===== src/rtl/spart_pkg.sv =====
// Shared SPART definitions: receiver state encoding, bus register map and
// status-register bit positions.
package spart_pkg;

  typedef enum logic [2:0] {
    IDLE,
    START,
    DATA,
    STOP,
    BREAK
  } rx_state_t;

  localparam logic [1:0] ADDR_DATA   = 2'b00;
  localparam logic [1:0] ADDR_STATUS = 2'b01;

  localparam int STAT_RDA = 0;
  localparam int STAT_FE  = 1;
  localparam int STAT_OE  = 2;

endpackage : spart_pkg


===== src/rtl/spart_sync2.sv =====
// Two-flop synchronizer for the asynchronous RxD line; resets to the idle
// (high) level so a reset never looks like a start bit.
module spart_sync2 (
  input  logic clk,
  input  logic rst,
  input  logic d,
  output logic q
);

  logic meta;

  // NOTE: sequential state uses non-blocking assignments so both flops
  // sample their inputs from before the edge and form a true 2-stage chain.
  always_ff @(posedge clk or posedge rst) begin
    if (rst) begin
      meta <= 1'b1;
      q    <= 1'b1;
    end else begin
      meta <= d;
      q    <= meta;
    end
  end

endmodule : spart_sync2


===== src/rtl/spart_receive.sv =====
// SPART receive half: oversampled 8N1 frame recovery on the shared baud tick,
// with a one-byte holding register and RDA/FE/OE status readable over IOADDR.
module spart_receive
  import spart_pkg::*;
#(
  parameter int OVERSAMPLE = 16,
  parameter int MID        = OVERSAMPLE / 2 - 1
) (
  input  logic       clk,
  input  logic       rst,
  input  logic       RxD,
  input  logic       Enable,
  input  logic       IORW,
  input  logic [1:0] IOADDR,
  output logic [7:0] DATA_OUT,
  output logic       RDA
);

  localparam int TW = $clog2(OVERSAMPLE);
  localparam logic [TW-1:0] TICK_LAST = TW'(OVERSAMPLE - 1);
  localparam logic [TW-1:0] TICK_MID  = TW'(MID);

  logic            rxd_s;
  rx_state_t       state, state_nxt;
  logic [TW-1:0]   tick_cnt, tick_nxt;
  logic [2:0]      bit_cnt, bit_nxt;
  logic [7:0]      shift, shift_nxt;
  logic [7:0]      rx_data;
  logic            fe, oe;
  logic            frame_ok, frame_fe;
  logic            rd_data, rd_status;

  spart_sync2 u_sync (
    .clk (clk),
    .rst (rst),
    .d   (RxD),
    .q   (rxd_s)
  );

  assign rd_data   = IORW && (IOADDR == ADDR_DATA);
  assign rd_status = IORW && (IOADDR == ADDR_STATUS);

  // NOTE: every signal written here gets a default first, so no path through
  // the case can leave one unassigned and infer a latch.
  always_comb begin
    state_nxt = state;
    tick_nxt  = tick_cnt;
    bit_nxt   = bit_cnt;
    shift_nxt = shift;
    frame_ok  = 1'b0;
    frame_fe  = 1'b0;
    if (Enable) begin
      case (state)
        IDLE: begin
          if (!rxd_s) begin
            state_nxt = START;
            tick_nxt  = '0;
          end
        end
        START: begin
          if (tick_cnt == TICK_MID) begin
            // Line still low at mid-bit: a real start bit, else a glitch.
            tick_nxt  = '0;
            bit_nxt   = '0;
            state_nxt = rxd_s ? IDLE : DATA;
          end else begin
            tick_nxt = tick_cnt + 1'b1;
          end
        end
        DATA: begin
          if (tick_cnt == TICK_LAST) begin
            shift_nxt = {rxd_s, shift[7:1]};
            bit_nxt   = bit_cnt + 1'b1;
            tick_nxt  = '0;
            if (bit_cnt == 3'd7) state_nxt = STOP;
          end else begin
            tick_nxt = tick_cnt + 1'b1;
          end
        end
        STOP: begin
          if (tick_cnt == TICK_LAST) begin
            tick_nxt = '0;
            bit_nxt  = '0;
            if (rxd_s) begin
              frame_ok  = 1'b1;
              state_nxt = IDLE;
            end else begin
              frame_fe  = 1'b1;
              state_nxt = BREAK;
            end
          end else begin
            tick_nxt = tick_cnt + 1'b1;
          end
        end
        BREAK: begin
          if (rxd_s) state_nxt = IDLE;
        end
        default: begin
          state_nxt = IDLE;
          tick_nxt  = '0;
          bit_nxt   = '0;
        end
      endcase
    end
  end

  always_ff @(posedge clk or posedge rst) begin
    if (rst) begin
      state    <= IDLE;
      tick_cnt <= '0;
      bit_cnt  <= '0;
      shift    <= '0;
    end else begin
      state    <= state_nxt;
      tick_cnt <= tick_nxt;
      bit_cnt  <= bit_nxt;
      shift    <= shift_nxt;
    end
  end

  // Setting a flag takes priority over the read that would clear it, so a
  // completion or error on the same edge as a read is never lost.
  always_ff @(posedge clk or posedge rst) begin
    if (rst) begin
      rx_data <= '0;
      RDA     <= 1'b0;
      fe      <= 1'b0;
      oe      <= 1'b0;
    end else begin
      if (frame_ok) rx_data <= shift;

      if (frame_ok)     RDA <= 1'b1;
      else if (rd_data) RDA <= 1'b0;

      if (frame_ok && RDA && !rd_data) oe <= 1'b1;
      else if (rd_status)              oe <= 1'b0;

      if (frame_fe)       fe <= 1'b1;
      else if (rd_status) fe <= 1'b0;
    end
  end

  always_comb begin
    DATA_OUT = 8'h00;
    if (rd_data) begin
      DATA_OUT = rx_data;
    end else if (rd_status) begin
      DATA_OUT[STAT_RDA] = RDA;
      DATA_OUT[STAT_FE]  = fe;
      DATA_OUT[STAT_OE]  = oe;
    end
  end

endmodule : spart_receive


===== config.mk =====
export PLATFORM = ihp-sg13g2
export DESIGN_NAME = spart_receive
export DESIGN_NICKNAME = d
export VERILOG_FILES = /design/src/rtl/spart_pkg.sv /design/src/rtl/spart_sync2.sv /design/src/rtl/spart_receive.sv
export SDC_FILE = /design/constraint.sdc
export NUM_CORES = 1
export LEC_CHECK = 0
export BUFFER_PORTS_ARGS = -buffer_cell sg13g2_buf_2
export CAP_MARGIN = 30
export CORE_ASPECT_RATIO = 0.75
export CORE_MARGIN = 20
export CORE_UTILIZATION = 35
export CTS_CLUSTER_DIAMETER = 60
export DETAILED_ROUTE_END_ITERATION = 10
export PLACE_DENSITY = 0.65
export SLEW_MARGIN = 20
export SYNTH_ARGS = -nofsm -noshare
export SYNTH_HDL_FRONTEND = slang
export SYNTH_SLANG_ARGS = --single-unit

===== constraint.sdc =====
create_clock -name clk -period 2 [get_ports clk]
set_clock_uncertainty 0.05 [all_clocks]
set_input_delay 0.3 -clock clk [delete_from_list [all_inputs] [get_ports clk]]
set_output_delay 0.3 -clock clk [all_outputs]
set_load 0.005 [all_outputs]

===== ihp-sg13g2_excerpts/config.mk =====
# Excerpt of ihp-sg13g2/config.mk
# The design's config.mk overrides what is set with ?=.
export DONT_USE_CELLS += \
sg13g2_lgcp_1 \
sg13g2_sighold \
sg13g2_slgcp_1 \
sg13g2_dfrbp_2
export IO_PLACER_V ?= Metal2
export IO_PLACER_H ?= Metal3
export MIN_ROUTING_LAYER    ?= Metal2
export MAX_ROUTING_LAYER    ?= Metal5

===== ihp-sg13g2_excerpts/tech.lef =====
# Excerpt of ihp-sg13g2/lef/sg13g2_tech.lef
LAYER Metal2
  TYPE ROUTING ;
  DIRECTION VERTICAL ;
  PITCH 0.48 ;
  WIDTH 0.20 ;
END Metal2
LAYER Metal3
  TYPE ROUTING ;
  DIRECTION HORIZONTAL ;
  PITCH 0.42 ;
  WIDTH 0.20 ;
END Metal3
LAYER Metal4
  TYPE ROUTING ;
  DIRECTION VERTICAL ;
  PITCH 0.48 ;
  WIDTH 0.20 ;
END Metal4
LAYER Metal5
  TYPE ROUTING ;
  DIRECTION HORIZONTAL ;
  PITCH 0.42 ;
  WIDTH 0.20 ;
END Metal5
# Excerpt of ihp-sg13g2/lef/sg13g2_stdcell.lef
SITE CoreSite
  CLASS CORE ;
  SIZE 0.48 BY 3.78 ;
END CoreSite

===== ihp-sg13g2_excerpts/setRC.tcl =====
# Excerpt of ihp-sg13g2/setRC.tcl
# Resistance in kohm and capacitance in pF, per um of wire. Final timing uses extracted values instead.
set_layer_rc -layer Metal2 -resistance 2.53519E-03 -capacitance 1.69121E-04
set_layer_rc -layer Metal3 -resistance 1.54329E-03 -capacitance 1.82832E-04
set_layer_rc -layer Metal4 -resistance 6.31424E-04 -capacitance 1.66454E-04
set_layer_rc -layer Metal5 -resistance 6.84051E-04 -capacitance 8.57431E-05
set_wire_rc -signal -resistance 2.07259E-03 -capacitance 1.73072E-04
set_wire_rc -clock -resistance 2.48603E-03 -capacitance 1.44812E-04

===== ihp-sg13g2_excerpts/cells.lib =====
/* Excerpt of the cell library that the flow read, with its values unchanged. It holds, for a
   selection of cell families, the type with the most total area after synthesis. It also covers
   part of the worst setup path after synthesis. Some of that path's arcs have their delay table, in
   full. Of an arc's conditions, only those that set its delay on the path are kept. Everything else
   is left out. */
/* ihp-sg13g2/lib/sg13g2_stdcell_typ_1p20V_25C.lib */
library (sg13g2_stdcell_typ_1p20V_25C) {
  delay_model : table_lookup;
  capacitive_load_unit (1,pf);
  leakage_power_unit : "1pW";
  time_unit : "1ns";
  voltage_unit : "1V";
  nom_temperature : 25;
  nom_voltage : 1.2;
  operating_conditions (sg13g2_stdcell_typ_1p20V_25C) {
    process : 1;
    temperature : 25;
    voltage : 1.2;
  }
  lu_table_template (TIMING_DELAY_7x7ds1) {
    variable_1 : input_net_transition;
    variable_2 : total_output_net_capacitance;
  }
  cell (sg13g2_a21oi_1) {
    area : 9.072;
    cell_leakage_power : 114.477;
    pin (Y) {
      direction : "output";
      function : "!((A1*A2)+B1)";
    }
    pin (A1) {
      direction : "input";
      capacitance : 0.00301392;
    }
    pin (A2) {
      direction : "input";
      capacitance : 0.00304949;
    }
    pin (B1) {
      direction : "input";
      capacitance : 0.00287829;
    }
  }
  cell (sg13g2_and2_1) {
    area : 9.072;
    cell_leakage_power : 137.61;
    pin (X) {
      direction : "output";
      function : "(A*B)";
    }
    pin (A) {
      direction : "input";
      capacitance : 0.00254256;
    }
    pin (B) {
      direction : "input";
      capacitance : 0.00253612;
    }
  }
  cell (sg13g2_buf_8) {
    area : 23.5872;
    pin (X) {
      direction : "output";
      function : "A";
      timing () {
        related_pin : "A";
        timing_sense : positive_unate;
        timing_type : combinational;
        cell_rise (TIMING_DELAY_7x7ds1) {
          index_1 ("0.0186, 0.0966, 0.174, 0.3294, 0.6408, 1.263, 2.5074");
          index_2 ("0.001, 0.1872, 0.312, 0.5184, 0.864, 1.44, 2.4");
          values ( \
            "0.0558704, 0.128711, 0.172578, 0.244419, 0.365035, 0.565099, 0.898737", \
            "0.0936785, 0.167695, 0.211413, 0.283443, 0.403843, 0.604508, 0.938082", \
            "0.118276, 0.194256, 0.23788, 0.309986, 0.430223, 0.630608, 0.964049", \
            "0.153844, 0.234287, 0.277558, 0.348997, 0.468887, 0.668695, 1.00243", \
            "0.202884, 0.292883, 0.335451, 0.406911, 0.526009, 0.725633, 1.05896", \
            "0.269509, 0.377137, 0.419155, 0.489546, 0.608051, 0.806617, 1.13888", \
            "0.359444, 0.487487, 0.536873, 0.606497, 0.725066, 0.923544, 1.25452" \
          );
        }
      }
    }
    pin (A) {
      direction : "input";
      capacitance : 0.00856578;
    }
  }
  cell (sg13g2_dfrbpq_1) {
    area : 48.9888;
    cell_leakage_power : 510.516;
    pin (Q) {
      direction : "output";
      function : "IQ";
      timing () {
        related_pin : "CLK";
        timing_sense : non_unate;
        timing_type : rising_edge;
        cell_rise (TIMING_DELAY_7x7ds1) {
          index_1 ("0.0186, 0.0966, 0.174, 0.3294, 0.6408, 1.263, 2.5074");
          index_2 ("0.001, 0.0234, 0.039, 0.0648, 0.108, 0.18, 0.3");
          values ( \
            "0.156312, 0.221556, 0.264872, 0.336742, 0.456284, 0.655461, 0.98727", \
            "0.193883, 0.259702, 0.303134, 0.374646, 0.494267, 0.693571, 1.02603", \
            "0.219552, 0.28525, 0.328671, 0.400172, 0.519756, 0.718981, 1.05283", \
            "0.258003, 0.323679, 0.367198, 0.438686, 0.558207, 0.75734, 1.0894", \
            "0.313349, 0.378983, 0.422406, 0.494019, 0.613563, 0.812697, 1.14462", \
            "0.389671, 0.455303, 0.498808, 0.570266, 0.689911, 0.889149, 1.22102", \
            "0.492522, 0.55849, 0.601935, 0.673454, 0.793027, 0.992345, 1.32417" \
          );
        }
      }
    }
    pin (CLK) {
      direction : "input";
      capacitance : 0.00276968;
    }
    pin (D) {
      direction : "input";
      capacitance : 0.00141962;
    }
    pin (RESET_B) {
      direction : "input";
      capacitance : 0.00508666;
    }
    ff (IQ,IQN) {
      clear : "RESET_B'";
      clocked_on : "CLK";
      next_state : "D";
    }
  }
  cell (sg13g2_mux2_1) {
    area : 18.144;
    cell_leakage_power : 246.339;
    pin (X) {
      direction : "output";
      function : "(!S*A0)+(S*A1)";
      timing () {
        related_pin : "S";
        timing_sense : negative_unate;
        timing_type : combinational;
        when : "(A0 * !A1)";
        cell_fall (TIMING_DELAY_7x7ds1) {
          index_1 ("0.0186, 0.0966, 0.174, 0.3294, 0.6408, 1.263, 2.5074");
          index_2 ("0.001, 0.0234, 0.039, 0.0648, 0.108, 0.18, 0.3");
          values ( \
            "0.138607, 0.204684, 0.240811, 0.299048, 0.395457, 0.555442, 0.821987", \
            "0.171992, 0.237997, 0.274246, 0.332492, 0.428918, 0.58914, 0.855724", \
            "0.193266, 0.259153, 0.295551, 0.353757, 0.450214, 0.610351, 0.876965", \
            "0.223782, 0.289763, 0.326061, 0.384371, 0.480781, 0.640974, 0.90745", \
            "0.268417, 0.334422, 0.370815, 0.429111, 0.525507, 0.685743, 0.952196", \
            "0.330238, 0.396961, 0.433315, 0.491585, 0.588106, 0.748273, 1.01484", \
            "0.412935, 0.481315, 0.517845, 0.576458, 0.672935, 0.833431, 1.0999" \
          );
        }
      }
    }
    pin (A0) {
      direction : "input";
      capacitance : 0.00278055;
    }
    pin (A1) {
      direction : "input";
      capacitance : 0.00288461;
    }
    pin (S) {
      direction : "input";
      capacitance : 0.00505031;
    }
  }
  cell (sg13g2_nand2b_1) {
    area : 9.072;
    cell_leakage_power : 128.618;
    pin (Y) {
      direction : "output";
      function : "!(!A_N*B)";
    }
    pin (A_N) {
      direction : "input";
      capacitance : 0.00224218;
    }
    pin (B) {
      direction : "input";
      capacitance : 0.00302537;
    }
  }
}

# Use of the excerpt's cells after synthesis
[synth_cell_usage]
columns = ["cell_type", "count", "total_area_um2"]
rows = [
  ["dfrbpq_1", 31, 1518.7],
  ["mux2_1", 14, 254.0],
  ["nand2b_1", 12, 108.9],
  ["a21oi_1", 11, 99.8],
  ["and2_1", 9, 81.6],
  ["buf_8", 1, 23.6],
  ["types not in the excerpt (20)", 69, 682.1],
  ["all cells", 147, 2768.7],
]

# Slew, load and delay along the worst setup path after synthesis
# Ideal clock, no wire load.
[synth_path_start]
path_type = "reg2reg"
launch_clock_arrival_ns = 0.0000
[synth_arcs]
columns = ["cell_type", "pins", "edge_in_out", "in_slew_ns", "fanout", "load_pF", "arc_delay_ns"]
rows = [
  ["dfrbpq_1", "CLK -> Q", "rise -> rise", 0.0000, 8, 0.0238, 0.2136],
  ["nand3_1", "A -> Y", "rise -> fall", 0.1048, 6, 0.0229, 0.2177],
  ["nor4_2", "C -> Y", "fall -> rise", 0.2114, 3, 0.0189, 0.2507],
  ["buf_8", "A -> X", "rise -> rise", 0.2318, 10, 0.0406, 0.1480],
  ["mux2_1", "S -> X", "rise -> fall", 0.0427, 1, 0.0014, 0.1502],
]
[synth_path_end]
arrival_ns = 0.9802
required_time_ns = 1.8282
path_slack_ns = 0.8481

==> results.yml <==
logic_synthesis:
  syn_nets: 154
  synth_top_area_cell: "dfrbpq_1"
  ys.flop_type: "dfrbpq_1"
  ys_seq_elements: 31
  synthCells: 147
  synth_warnings: 1
  yosysUniqueCellTypes: 26
  synth_area_leaders: "dfrbpq_1, mux2_1, nand2b_1"
  synth.avg_cell_area_sq_um: 18.8
  syn_area_sq_mm: 0.00277
  yosysSeqAreaShare_pct: 54.9
  synth_top_cell_area_share_pct: 54.9
clock_network:
  cts_tree: "built"
  h-tree-depth: 3
  cts_buffers: 9
  clockBufferDepth: 2
  cts.sinks: 31
  clock_latency_ns: 0.22
  cts_setup_buffers: 0
  cts.repair.resized: 0
  clk_pin_slew_ns: 0.04
  cts_root_buf: "buf_4"
  cts_hold_buffers: 0
final_layout:
  nets: 186
  fin_area_sq_mm: 0.00306
  antenna_cells: 0
  drive_above_1_share_pct: 16.9
  fillers: 442
  regArea_sq_mm: 0.00152
  area_growth_pct: 10.6
  layout_common_cells: "dfrbpq_1, buf_2, mux2_1"
  layout.cells.most_common: "dfrbpq_1"
  final_cells: 178
  multi_input_area_sq_mm: 0.00115
placement:
  place_inst: 168
  place_area_sq_mm: 0.00292
  portBuffers: 15
  place.gp.congestion: 0.465
  hpwl_mm: 3.39
global_route:
  grt.metal2_usage_pct: 8.98
  antenna_found_initial: 0
  metal4_usage_pct: 0
  grt-busiest-layer: "Metal2"
  gr-total-overflow: 0
  grt_util_all_layers_pct: 3.87
  use_metal3_pct: 6.71
  grt_pass1_vias: 1193
  grt_max_degree: 9
  grt_pass1_wl_mm: 7.08
worst_hold_path:
  hp-class: "input port to flop"
sta:
  drv_slew: 0
  tightest_slew_ns: 0.287
  drv_fanout: 0
  rsz0062_at_grt: "no"
  slew_headroom_pct: 88.6
  finalHoldViolCount: 0
  min_period_ns: 1.45
  fin_setup_tns_ns: 0
  setup_viol: 0
  fmaxAchievable_mhz: 688
  finalCritPeriodShare_pct: 72.7
setup_path:
  crit_required_ns: 2.05
  crit_path_end_kind: "flop"
  cp_max_fo: 8
  startpoint_type: "flop"
  cp_slowest_cell: "nand3_1"
  max_stage_delay_ns: 0.29
  worstPathArrival_ns: 1.50
  worst-setup-path-type: "flop to flop"
  path_cells: "nand3_1, nor4_2, buf_1, mux2_2"
run_status:
  status: "finished, final reports clean"
power_and_ir_drop:
  powerDensity_mw_per_mm2: 539
  p_leak_nw: 283
  irDropWorstVdd_uv: 2630
routing:
  avgViaCountPerCell: 6.39
  drtIter0Drc: 108
  drc: 0
  final_antenna_net_count: 0
  drt-total-wl_mm: 4.37
  dr.pass1.iters: 4
  num_vias: 1137
  wl_per_cell_microns: 24.6
floorplan:
  start_util_pct: 37.7
  die_w_microns: 143
  die_area_sq_mm: 0.0167
  nWellTaps: 0
  core_area_sq_mm: 0.00734
  die-height_microns: 117
  rows: 19
  ioPinCount: 16
flow_run:
  maxCapViolCount: 0
final cells by class:
cell class              count  area share, %
multi-input cells         103           37.5
repair buffers             25           6.82
clock buffers               9           4.27
flip-flops and latches     31           49.6
clock inverters             1          0.178
inverters                   9           1.60
state kept, by name (all words and copies together), names as in the netlist:
register and cells:
rx_data 8, u_sync.meta 1, bit_cnt 3, RDA 1, fe 1, state 3, u_sync.q 1, shift 8
oe 1, tick_cnt 4
where the power goes:
| group | switching, mW | internal [mW] |
|---|---|---|
| registers | 0.0714 | 0.987 |
| clock network | 0.137 | 0.165 |
| logic | 0.165 | 0.126 |
path summary, 6_finish.rpt:
kind / end / cells after the start / startpoint / slack, ns
min: u_sync.meta / 2 / RxD / 0.14
min in group asynchronous: shift[6] / 2 / rst / 0.36
max: shift[5] / 4 / tick_cnt[0] / 0.55
max in group asynchronous: RDA / 3 / rst / 1.26
max reg2reg: shift[5] / 4 / tick_cnt[0] / 0.55
min reg2reg: u_sync.q / 0 / u_sync.meta / 0.14
Yosys cell counts (2+ instances only):
cell type / instances
o21ai_1: 8
dfrbpq_1: 31
or2_1: 2
buf_1: 2
mux2_2: 3
a21oi_1: 11
nand3_1: 5
nand2b_1: 12
mux2_1: 14
nor4_1: 5
nor4_2: 2
nor2_1: 5
inv_1: 9
a21o_1: 5
nand3b_1: 3
a22oi_1: 2
nand2_1: 8
and2_1: 9
nor3_1: 4
metal layers:
| metal | wire length (microns) | part of all wire (%) |
|---|---|---|
| Metal5 | 0 | 0 |
| Metal4 | 106 | 2.4 |
| Metal3 | 2050 | 47 |
| Metal2 | 2220 | 51 |
cell families after synthesis:
kind of cell,after synthesis,synth area share [%]
and+or+nand+nor,60,20.8
DFF,31,54.9
AOI/OAI and AO/OA,26,9.30
muxes,17,11.3
buffers and inverters,13,3.67
worst max-delay path: cells and delay by family, from the launching register on:
kind	cells	cell delay, ns
flip-flops	1	0.26
buffers and inverters	1	0.25
AND/OR/NAND/NOR	2	0.56
multiplexers	1	0.22
through the flow:
stage / hold slack [ns] / power [mW] / setup slack [ns] / util (%)
4_1_cts: 0.131 / 1.66 / 0.552 / 41.7
3_5_place_dp: 0.134 / 1.35 / 0.518 / 39.8
5_1_grt: 0.117 / 1.73 / 0.456 / 41.7
6_report: 0.142 / 1.65 / 0.546 / 41.7
2_1_floorplan: 0.134 / 1.27 / 0.848 / -
3_3_place_gp: 0.135 / 1.33 / 0.566 / 39.8
No activity file was read; power rests on OpenSTA's default activity.
